## config.mk

```make
export PLATFORM = asap7
export DESIGN_NAME = alu_regfile
export DESIGN_NICKNAME = d
export VERILOG_FILES = /design/src/rtl/alu_regfile_pkg.sv /design/src/rtl/alu_regfile_bank.sv /design/src/rtl/alu_regfile.sv
export SDC_FILE = /design/constraint.sdc
export NUM_CORES = 1
export LEC_CHECK = 0
export BUFFER_PORTS_ARGS = -buffer_cell BUFx4_ASAP7_75t_R
export CAP_MARGIN = 5
export CORE_MARGIN = 1
export CORE_UTILIZATION = 63
export CORNER = BC
export DETAILED_ROUTE_END_ITERATION = 10
export GPL_ROUTABILITY_DRIVEN = 0
export PLACE_DENSITY = 0.84
export SYNTH_ARGS = -nofsm -noshare
export SYNTH_HDL_FRONTEND = slang
export SYNTH_HIERARCHICAL = 1
export SYNTH_MINIMUM_KEEP_SIZE = 0
export SYNTH_SLANG_ARGS = --single-unit
```

## constraint.sdc

```tcl
# times in ps, capacitances in fF
create_clock -name clk -period 410 [get_ports clk]
set_input_delay 20.5 -clock clk [delete_from_list [all_inputs] [get_ports clk]]
set_output_delay 20.5 -clock clk [all_outputs]
set_load 2 [all_outputs]
```

## src/rtl/alu_regfile_pkg.sv

```systemverilog
// -----------------------------------------------------------------------------
// alu_regfile_pkg
// Shared definitions for the alu_regfile datapath slice:
//   - DEFAULT_DATA_W / DEFAULT_ADDR_W : default register width and bank address width
//   - alu_op_e                        : 3-bit ALU opcode encoding (OP_ADD..OP_SHR)
// -----------------------------------------------------------------------------
package alu_regfile_pkg;

    localparam int DEFAULT_DATA_W = 4;
    localparam int DEFAULT_ADDR_W = 2;

    typedef enum logic [2:0] {
        OP_ADD = 3'b000,
        OP_SUB = 3'b001,
        OP_AND = 3'b010,
        OP_OR  = 3'b011,
        OP_XOR = 3'b100,
        OP_NOT = 3'b101,
        OP_SHL = 3'b110,
        OP_SHR = 3'b111
    } alu_op_e;

endpackage

```

## src/rtl/alu_regfile_bank.sv

```systemverilog
// -----------------------------------------------------------------------------
// regfile_bank
// Register bank of 2**ADDR_W entries of DATA_W bits, one synchronous write
// port and three combinational read ports (debug read plus two ALU operands).
// Ports:
//   clk, rst            : clock, synchronous active-high reset (clears all entries)
//   wr_en/wr_addr/wr_data : write port, takes effect on the rising edge
//   rd_addr   -> rd_data   : debug/output read port
//   op_addr_1 -> op_data_1 : operand A read port
//   op_addr_2 -> op_data_2 : operand B read port
// Reset has priority over a write in the same cycle.
// -----------------------------------------------------------------------------
module regfile_bank
    import alu_regfile_pkg::*;
#(
    parameter int DATA_W = DEFAULT_DATA_W,
    parameter int ADDR_W = DEFAULT_ADDR_W
) (
    input  logic              clk,
    input  logic              rst,
    input  logic              wr_en,
    input  logic [ADDR_W-1:0] wr_addr,
    input  logic [DATA_W-1:0] wr_data,
    input  logic [ADDR_W-1:0] rd_addr,
    output logic [DATA_W-1:0] rd_data,
    input  logic [ADDR_W-1:0] op_addr_1,
    output logic [DATA_W-1:0] op_data_1,
    input  logic [ADDR_W-1:0] op_addr_2,
    output logic [DATA_W-1:0] op_data_2
);

    localparam int DEPTH = 2 ** ADDR_W;

    logic [DATA_W-1:0] mem_r [DEPTH];

    // Bank storage: clear on reset, otherwise single-entry write.
    always_ff @(posedge clk) begin
        if (rst) begin
            for (int i = 0; i < DEPTH; i++) begin
                mem_r[i] <= '0;
            end
        end else if (wr_en) begin
            mem_r[wr_addr] <= wr_data;
        end
    end

    // Reads see the pre-edge contents, so an ALU capture coinciding with a
    // write to its operand uses the old value.
    assign rd_data   = mem_r[rd_addr];
    assign op_data_1 = mem_r[op_addr_1];
    assign op_data_2 = mem_r[op_addr_2];

endmodule

```

## src/rtl/alu_regfile.sv

```systemverilog
// -----------------------------------------------------------------------------
// alu_regfile
// Datapath core: register bank feeding a registered ALU.
// Ports:
//   clk, rst                 : clock, synchronous active-high reset
//   wr_en, wr_addr, wr_data  : bank write port
//   rd_addr -> rd_data       : combinational debug read of the bank
//   op_addr_1, op_addr_2     : bank entries used as operands A and B
//   alu_en, opcode           : capture ALU result of opcode on this edge
//   alu_out                  : registered ALU result (holds while alu_en low)
//   alu_valid                : high for the cycle after alu_en was sampled high
//   carry, zero              : registered flags, present only when the
//                              ALU_FLAGS_EN macro is defined
// -----------------------------------------------------------------------------
module alu_regfile
    import alu_regfile_pkg::*;
#(
    parameter int DATA_W = DEFAULT_DATA_W,
    parameter int ADDR_W = DEFAULT_ADDR_W
) (
    input  logic              clk,
    input  logic              rst,
    input  logic              wr_en,
    input  logic [ADDR_W-1:0] wr_addr,
    input  logic [DATA_W-1:0] wr_data,
    input  logic [ADDR_W-1:0] rd_addr,
    output logic [DATA_W-1:0] rd_data,
    input  logic [ADDR_W-1:0] op_addr_1,
    input  logic [ADDR_W-1:0] op_addr_2,
    input  logic              alu_en,
    input  logic [2:0]        opcode,
    output logic [DATA_W-1:0] alu_out,
    output logic              alu_valid
`ifdef ALU_FLAGS_EN
    ,
    output logic              carry,
    output logic              zero
`endif
);

    logic [DATA_W-1:0] op_a_s;
    logic [DATA_W-1:0] op_b_s;
    logic [DATA_W-1:0] result_s;
    alu_op_e           op_s;
    logic [DATA_W-1:0] alu_out_r;
    logic              alu_valid_r;

    regfile_bank #(
        .DATA_W (DATA_W),
        .ADDR_W (ADDR_W)
    ) u_bank (
        .clk       (clk),
        .rst       (rst),
        .wr_en     (wr_en),
        .wr_addr   (wr_addr),
        .wr_data   (wr_data),
        .rd_addr   (rd_addr),
        .rd_data   (rd_data),
        .op_addr_1 (op_addr_1),
        .op_data_1 (op_a_s),
        .op_addr_2 (op_addr_2),
        .op_data_2 (op_b_s)
    );

    assign op_s = alu_op_e'(opcode);

    // ALU result: all ops truncated to DATA_W.
    always_comb begin
        result_s = '0;
        case (op_s)
            OP_ADD:  result_s = op_a_s + op_b_s;
            OP_SUB:  result_s = op_a_s - op_b_s;
            OP_AND:  result_s = op_a_s & op_b_s;
            OP_OR:   result_s = op_a_s | op_b_s;
            OP_XOR:  result_s = op_a_s ^ op_b_s;
            OP_NOT:  result_s = ~op_a_s;
            OP_SHL:  result_s = {op_a_s[DATA_W-2:0], 1'b0};
            OP_SHR:  result_s = {1'b0, op_a_s[DATA_W-1:1]};
            default: result_s = '0;
        endcase
    end

    // Result and valid registers; result holds while alu_en is low.
    always_ff @(posedge clk) begin
        if (rst) begin
            alu_out_r   <= '0;
            alu_valid_r <= 1'b0;
        end else if (alu_en) begin
            alu_out_r   <= result_s;
            alu_valid_r <= 1'b1;
        end else begin
            alu_out_r   <= alu_out_r;
            alu_valid_r <= 1'b0;
        end
    end

    assign alu_out   = alu_out_r;
    assign alu_valid = alu_valid_r;

`ifdef ALU_FLAGS_EN
    logic [DATA_W:0] sum_s;
    logic            carry_s;
    logic            zero_s;
    logic            carry_r;
    logic            zero_r;

    // Widened add so the carry-out is bit DATA_W.
    assign sum_s = {1'b0, op_a_s} + {1'b0, op_b_s};

    // Carry: add carry-out, subtract borrow, shifted-out bit; 0 for logic ops.
    always_comb begin
        carry_s = 1'b0;
        case (op_s)
            OP_ADD:  carry_s = sum_s[DATA_W];
            OP_SUB:  carry_s = (op_a_s < op_b_s);
            OP_SHL:  carry_s = op_a_s[DATA_W-1];
            OP_SHR:  carry_s = op_a_s[0];
            default: carry_s = 1'b0;
        endcase
    end

    assign zero_s = (result_s == '0);

    // Flag registers, updated alongside alu_out.
    always_ff @(posedge clk) begin
        if (rst) begin
            carry_r <= 1'b0;
            zero_r  <= 1'b0;
        end else if (alu_en) begin
            carry_r <= carry_s;
            zero_r  <= zero_s;
        end else begin
            carry_r <= carry_r;
            zero_r  <= zero_r;
        end
    end

    assign carry = carry_r;
    assign zero  = zero_r;
`endif

endmodule

```

==> metrics.md, run 1 <==
| Metric | Value |
|---|---|
| Buffer count from post-CTS setup fixing | 0 |
| Library cells used by synthesis | 37 |
| Netlist Area Pre-Place | 28.96 µm² |
| Avg Vias per Cell | 7.116 |
| Post-synthesis sequential area ratio | 0.2115 |
| Hold path endpoint | alu_out[2]$_SDFFE_PP0P_ |
| Worst Setup Start Kind | flop |
| Leakage dissipation | 20.23 nW |
| Setup Skew | 1.844 ps |
| # IOs | 28 |
| DR pass1 iterations | 2 |
| Largest net degree at the start of global routing | 35 |
| Maximum clock rate | 3652 MHz |
| Gate power share | 0.402 |
| Worst skew pair latency | 34 ps |
| Routed WL | 525 µm |
| Synth Register Bits | 21 |
| Area Growth Syn to Fin | 7.603% |
| Setup crit end kind | flop |
| Max IR drop VDD | 1.369 mV |
| Reg-to-reg slack, setup | 136 ps |
| Final Hold Fails | 0 |
| Share of flip-flops with an asynchronous set or reset | 0 |
| Dpl cells | 314 |
| Tmin final | 273.8 ps |
| Sequential share of power | 0.419 |
| Min-delay src | alu_en |
| Post-synth top cells | 31 x INVx1, 24 x NAND2x1, 21 x DFFHQNx1 |
| Vias in the first global route | 1,963 |
| Outcome | finished, final reports clean |
| CP required | 438 ps |
| Int Pwr | 135.2 µW |
| Slew HR | 0.8261 |
| First-pass GRT wire length | 874 µm |
| GRT Residual Overflow | 0 |
| Die X | 8.779 µm |
| Initial Utilization | 0.6620 |
| Global routing usage on M4 | 0.02252 |
| Clock Power Share | 0.179 |
| Max-cap violations | 0 |
| Syn Inst Count | 258 |
| H-tree levels | 1 |
| Hold Path Class | primary input to flop |
| CTS tree | done |
| CTS Root Buffer Type | BUFx2 |
| Syn nets | 278 |
| CTS Sinks | 21 |
| CTS Buffer Depth | 2 |
| Reg clk slew, reported paths | 26 ps |
| TNS Setup | 0 ps |
| Layout Nets | 291 |
| Core Footprint | 43.74 µm² |
| Net Sw Frac | 0.3311 |
| Synth top area cells | DFFHQNx1 21%, NAND2x1 7.3%, OA211x2 6.4% |
| Antenna Nets Post-Route | 0 |
| Ys Warns | 33 |
| Number of DRC markers in iteration 0 | 63 |
| Worst r2r path cells | 11 |
| Via count | 2,263 |
| Psw | 66.94 µW |
| Reg-to-reg endpoint | alu_out[2]$_SDFFE_PP0P_ |
| Port Buffers | 27 |
| CP Class | flop to flop |
| Placed wire-length estimate | 412.4 µm |
| RR Startpoint | u_bank/mem_r[2][1]$_SDFFCE_PN0P_ |
| Slew Viols, Final | 0 |
| Avg Cell Area, Syn | 0.1122 µm² |
| Final Non-Filler Cells | 318 |
| Worst-margin pin slew | 55.66 ps |
| Drt wl/cell | 1.651 µm |
| Total CTS buffers | 3 |
| Endpoints failing setup | 0 |
| Worst EP arrival | 302 ps |
| Hold buffer count at cts | 0 |
| Cell taking the most area after synthesis | DFFHQNx1 |
| M2 Usage GRT | 0.2156 |
| Top cell type's share of synthesized area | 0.2115 |
| Rows | 24 |
| Hold Path Stages | 2 |
| Tot GR Track Use | 0.08631 |
| Final Cycle Share | 0.6678 |
| M3 Usage GRT | 0.1562 |
| RSZ-0062 raised after global routing | no |
| Proportion of layout cells with a drive suffix above 1 | 0.3444 |
| Die Y-Extent | 8.779 µm |
| Drt drc | 0 |
| Busiest grt layer | M2 |
| # diodes | 0 |
| Resize count post-CTS | 0 |
| Power Density | 6490 nW/µm² |
| Post-synth top flop | DFFHQNx1 |
| Critical Path Fanout Max | 7 |
| Count leader, synth | INVx1 |
| Die Area | 77.07 µm² |
## critical path, cell delays in order (launching register included)
cell	delay [ps]
DFFHQNx1	50
NAND2x1	14
OA211x2	20
AO21x2	21
INVx3	6
OR4x1	31
AND3x1	18
FAx1	20
XOR2x2	31
XNOR2x1	15
AO221x1	19
OA211x2	19
## logic make-up after synthesis
family          synth area share
compound gates            0.2850
xor+xnor                 0.03374
fa+ha+maj                0.01611
buf+inv                   0.1329
flops                     0.2115
simple gates              0.3207
## how the worst max path moves through the flow
stage / from / depth (start not counted) / end
after floorplan: u_bank/mem_r[2][1]$_SDFFCE_PN0P_ / 12 / alu_out[2]$_SDFFE_PP0P_
after global placement: op_addr_2[1] / 12 / alu_out[2]$_SDFFE_PP0P_
after detailed placement: op_addr_2[1] / 12 / alu_out[2]$_SDFFE_PP0P_
after CTS: u_bank/mem_r[2][0]$_SDFFCE_PN0P_ / 11 / alu_out[2]$_SDFFE_PP0P_
after global routing: u_bank/mem_r[2][0]$_SDFFCE_PN0P_ / 11 / alu_out[2]$_SDFFE_PP0P_
final: u_bank/mem_r[2][1]$_SDFFCE_PN0P_ / 11 / alu_out[2]$_SDFFE_PP0P_
## layer usage
metal  share of wire  vias up  routed length [µm]
M7                 0        -                   0
M1                 -      917                   -
M5             0.027        0                  14
M2              0.41     1195                 216
M4             0.099       18                  52
M6                 0        0                   0
M3              0.46      133                 241
## state kept, by name (all words and copies together), names as in the netlist
register	cells
alu_out	4
u_bank/mem_r	16
alu_valid	1
## area by class of cell
type,instances,area (µm²)
inverter,35,1.604
timing repair buffer,27,2.756
fill,269,12.58
clock buffer,4,0.2916
multi-input combinational,183,18.98
sequential,21,6.124
tap,48,1.400
## cell usage in the layout, fill, tap and decap left out, drive strengths merged
cell	n
OR2	10
FA	1
AND4	3
OA21	4
BUF	31
AO221	3
OAI21	9
OA211	16
OR5	4
XOR2	1
AND5	4
XNOR2	5
AO211	1
NAND2	25
AND2	2
AND3	6
AO32	2
AOI221	1
MAJ	2
AO21	35
OR4	11
NOR2	21
AOI21	3
DFFHQN	21
OR3	12
INV	35
NAND3	1
AOI211	1
## stage by stage
stage               cell area [µm²]  hold slack [ps]  total power, mW  setup slack [ps]  utilization
finish                        31.16            10.57           0.2022             136.2       0.7123
global route                  31.16            9.428           0.2080             128.7       0.7123
CTS                           31.16            10.32           0.2020             137.0       0.7123
detailed placement            30.87            41.60           0.1683             134.3       0.7057
global placement              30.87            41.32           0.1680             136.2       0.7057
floorplan                     28.96            15.71           0.1583             138.5            -
## power groups by stage
stage          sequential (mW)  combinational, mW  clock [mW]
6_report                0.0847             0.0812      0.0363
3_5_place_dp            0.0878             0.0806           0
4_1_cts                 0.0847             0.0809      0.0364
5_1_grt                 0.0850             0.0844      0.0387
3_3_place_gp            0.0877             0.0804           0
2_1_floorplan           0.0873             0.0709           0
Power figures use the tool's default switching activity.
==> run 2: changes to the inputs <==
--- a/config.mk
+++ b/config.mk
@@ -8,11 +8,11 @@
 export BUFFER_PORTS_ARGS = -buffer_cell BUFx4_ASAP7_75t_R
 export CAP_MARGIN = 5
 export CORE_MARGIN = 1
-export CORE_UTILIZATION = 63
+export CORE_UTILIZATION = 59
 export CORNER = BC
 export DETAILED_ROUTE_END_ITERATION = 10
 export GPL_ROUTABILITY_DRIVEN = 0
-export PLACE_DENSITY = 0.84
+export PLACE_DENSITY = 0.79
 export SYNTH_ARGS = -nofsm -noshare
 export SYNTH_HDL_FRONTEND = slang
 export SYNTH_HIERARCHICAL = 1
==> constraint.sdc (replaced) <==
# times in ps, capacitances in fF
create_clock -name clk -period 260 [get_ports clk]
set_input_delay 13 -clock clk [delete_from_list [all_inputs] [get_ports clk]]
set_output_delay 13 -clock clk [all_outputs]
set_load 2 [all_outputs]
==> metrics.md, run 2 (synthesized netlist as in run 1, its figures left out) <==
| Metric | Value |
|---|---|
| Total CTS buffers | 3 (unchanged) |
| Port Buffers | 27 (unchanged) |
| Net Sw Frac | 0.3126 (was 0.3311) |
| Worst EP arrival | 281 ps (was 302 ps) |
| Buffer count from post-CTS setup fixing | 0 (unchanged) |
| Psw | 108.3 µW (was 66.94 µW) |
| Max-cap violations | 0 (unchanged) |
| Number of DRC markers in iteration 0 | 26 (was 63) |
| Initial Utilization | 0.6158 (was 0.6620) |
| DR pass1 iterations | 4 (was 2) |
| Max reg flops | 16 (unchanged) |
| Crit path launch | u_bank/mem_r[0][1]$_SDFFCE_PN0P_ (was u_bank/mem_r[2][1]$_SDFFCE_PN0P_) |
| Resize count post-CTS | 0 (unchanged) |
| CP Class | flop to flop (unchanged) |
| Endpoints failing setup | 0 (unchanged) |
| Final Hold Fails | 0 (unchanged) |
| Slew Viols, Final | 0 (unchanged) |
| Outcome | finished, final reports clean (unchanged) |
| Power consumption | 346.4 µW (was 202.2 µW) |
| Critical path depth | 11 (unchanged) |
| Worst Setup Start Kind | flop (unchanged) |
| TNS Setup | 0 ps (unchanged) |
| Worst Path Buf+Inv | 2 (was 1) |
| Tmin final | 253.5 ps (was 273.8 ps) |
| Most frequent cells in the layout | 31 x INVx1, 27 x BUFx4, 24 x NAND2x1, 21 x DFFHQNx1, 20 x NOR2x1 (unchanged) |
| # IOs | 28 (unchanged) |
| CP required | 288 ps (was 438 ps) |
| Final Core Density | 0.6859 (was 0.7123) |
| Placed cell areas | 31.80 µm² (was 30.87 µm²) |
| Core Footprint | 47.02 µm² (was 43.74 µm²) |
| Routed WL | 544 µm (was 525 µm) |
| Filler cell count | 273 (was 269) |
| Placed wire-length estimate | 434.9 µm (was 412.4 µm) |
| Tot GR Track Use | 0.08655 (was 0.08631) |
| Critical Path Fanout Max | 4 (was 7) |
| Slew HR | 0.8349 (was 0.8261) |
| Maximum clock rate | 3945 MHz (was 3652 MHz) |
| Avg Vias per Cell | 7.052 (was 7.116) |
| Setup Skew | 2.624 ps (was 1.844 ps) |
| Max IR drop VDD | 2.913 mV (was 1.369 mV) |
| RSZ-0062 raised after global routing | no (unchanged) |
| Most flop-heavy register | u_bank/mem_r (unchanged) |
| Area Growth Syn to Fin | 11.38% (was 7.603%) |
| Die X | 9.005 µm (was 8.779 µm) |
| Crit path to | alu_out[2]$_SDFFE_PP0P_ (unchanged) |
| CTS Root Buffer Type | BUFx2 (unchanged) |
| CTS tree | done (unchanged) |
| CTS Sinks | 21 (unchanged) |
| Reg-to-reg slack, setup | 7 ps (was 136 ps) |
| CTS Buffer Depth | 2 (unchanged) |
| Antenna Nets Post-Route | 0 (unchanged) |
| Final Cell Area | 32.25 µm² (was 31.16 µm²) |
| # diodes | 0 (unchanged) |
| Int Pwr | 238.1 µW (was 135.2 µW) |
| GRT Residual Overflow | 0 (unchanged) |
| Via count | 2,327 (was 2,263) |
| Reg clk slew, reported paths | 27 ps (was 26 ps) |
| Proportion of layout cells with a drive suffix above 1 | 0.3679 (was 0.3444) |
| Worst r2r path cells | 11 (unchanged) |
| Final Cycle Share | 0.9749 (was 0.6678) |
| Die Area | 81.09 µm² (was 77.07 µm²) |
| First-pass GRT wire length | 914 µm (was 874 µm) |
| CP delay by family, top | compound AO/OA/AOI/OAI gates (unchanged) |
| Worst skew pair latency | 35 ps (was 34 ps) |
| Drt wl/cell | 1.648 µm (was 1.651 µm) |
| Setup crit end kind | flop (unchanged) |
| CP max stage delay | 41 ps (was 50 ps) |
| Hold Path Class | primary input to flop (unchanged) |
| Hold buffer count at cts | 0 (unchanged) |
| Clock Power Share | 0.230 (was 0.179) |
| Vias in the first global route | 2,096 (was 1,963) |
| Largest net degree at the start of global routing | 35 (unchanged) |
| Leakage dissipation | 21.42 nW (was 20.23 nW) |
| RR Startpoint | u_bank/mem_r[0][1]$_SDFFCE_PN0P_ (was u_bank/mem_r[2][1]$_SDFFCE_PN0P_) |
| Slowest CP cell | DFFHQNx1 (unchanged) |
| Reg-to-reg endpoint | alu_out[2]$_SDFFE_PP0P_ (unchanged) |
| Commonest non-fill, non-tap cell in the layout | INVx1 (unchanged) |
| CP cell instances | INVx1 > OA211x2 > AO21x2 > INVx3 > OR4x1 > AND3x1 > FAx1 > XOR2x2 > XNOR2x1 > AO221x1 > OA211x2 (was NAND2x1 > OA211x2 > AO21x2 > INVx3 > OR4x1 > AND3x1 > FAx1 > XOR2x2 > XNOR2x1 > AO221x1 > OA211x2) |
| Gate power share | 0.386 (was 0.402) |
| Most Frequent Cell on Critical Path | OA211x2 (unchanged) |
| Power Density | 10,740 nW/µm² (was 6490 nW/µm²) |
| Die Y-Extent | 9.005 µm (was 8.779 µm) |
| Sequential share of power | 0.384 (was 0.419) |
| Layout Nets | 301 (was 291) |
| H-tree levels | 1 (unchanged) |
| Drt drc | 0 (unchanged) |
| Worst-margin pin slew | 52.82 ps (was 55.66 ps) |
| Rows | 25 (was 24) |
[run 2: cell count changes in the layout (fill, tap and decap cells not counted), sizes merged]
cell | previous run | this run
BUF | 31 | 41
[run 2: how the worst min path moves through the flow]
stage	endpoint	cells past startpoint	slack, ps	from
final	alu_out[2]$_SDFFE_PP0P_	2	3	alu_en
after global routing	alu_out[2]$_SDFFE_PP0P_	2	1	alu_en
after CTS	alu_out[2]$_SDFFE_PP0P_	2	3	alu_en
after detailed placement	alu_out[1]$_SDFFE_PP0P_	1	42	alu_out[1]$_SDFFE_PP0P_
after global placement	alu_out[1]$_SDFFE_PP0P_	1	42	alu_out[1]$_SDFFE_PP0P_
after floorplan	alu_valid$_SDFF_PP0_	1	8	rst
[run 2: layout make-up]
class | instances | area, µm² | area share
clock buffer | 4 | 0.4520 | 0.01401
inverter | 35 | 1.604 | 0.04973
multi-input combinational | 183 | 18.98 | 0.5886
sequential | 21 | 6.124 | 0.1899
tap | 50 | 1.458 | 0.04521
timing repair buffer | 37 | 3.630 | 0.1126
[run 2: metal layers]
layer / routed length (µm) / global-route usage / vias up
M1: - / - / 937
M2: 216 / 0.2142 / 1219
M3: 250 / 0.1653 / 153
M4: 63 / 0.01875 / 18
M5: 13 / 0.02181 / 0
M6: 0 / 0 / 0
M7: 0 / 0 / -
[run 2: power by group through the flow]
| stage | clock [mW] | sequential [mW] | combinational (mW) |
|---|---|---|---|
| after floorplan | 0 | 0.138 | 0.112 |
| after global placement | 0 | 0.138 | 0.132 |
| after detailed placement | 0 | 0.138 | 0.133 |
| after CTS | 0.0804 | 0.133 | 0.133 |
| after global routing | 0.0844 | 0.133 | 0.139 |
| final | 0.0798 | 0.133 | 0.134 |
[run 2: stage by stage]
stage               worst slack (ps)  hold slack (ps)  cells
global placement               9.799            41.77    326
CTS                            8.413            3.238    330
global route                   1.090            1.481    330
floorplan                     0.2361            8.206    258
detailed placement             6.072            41.86    326
finish                         6.517            3.329    330
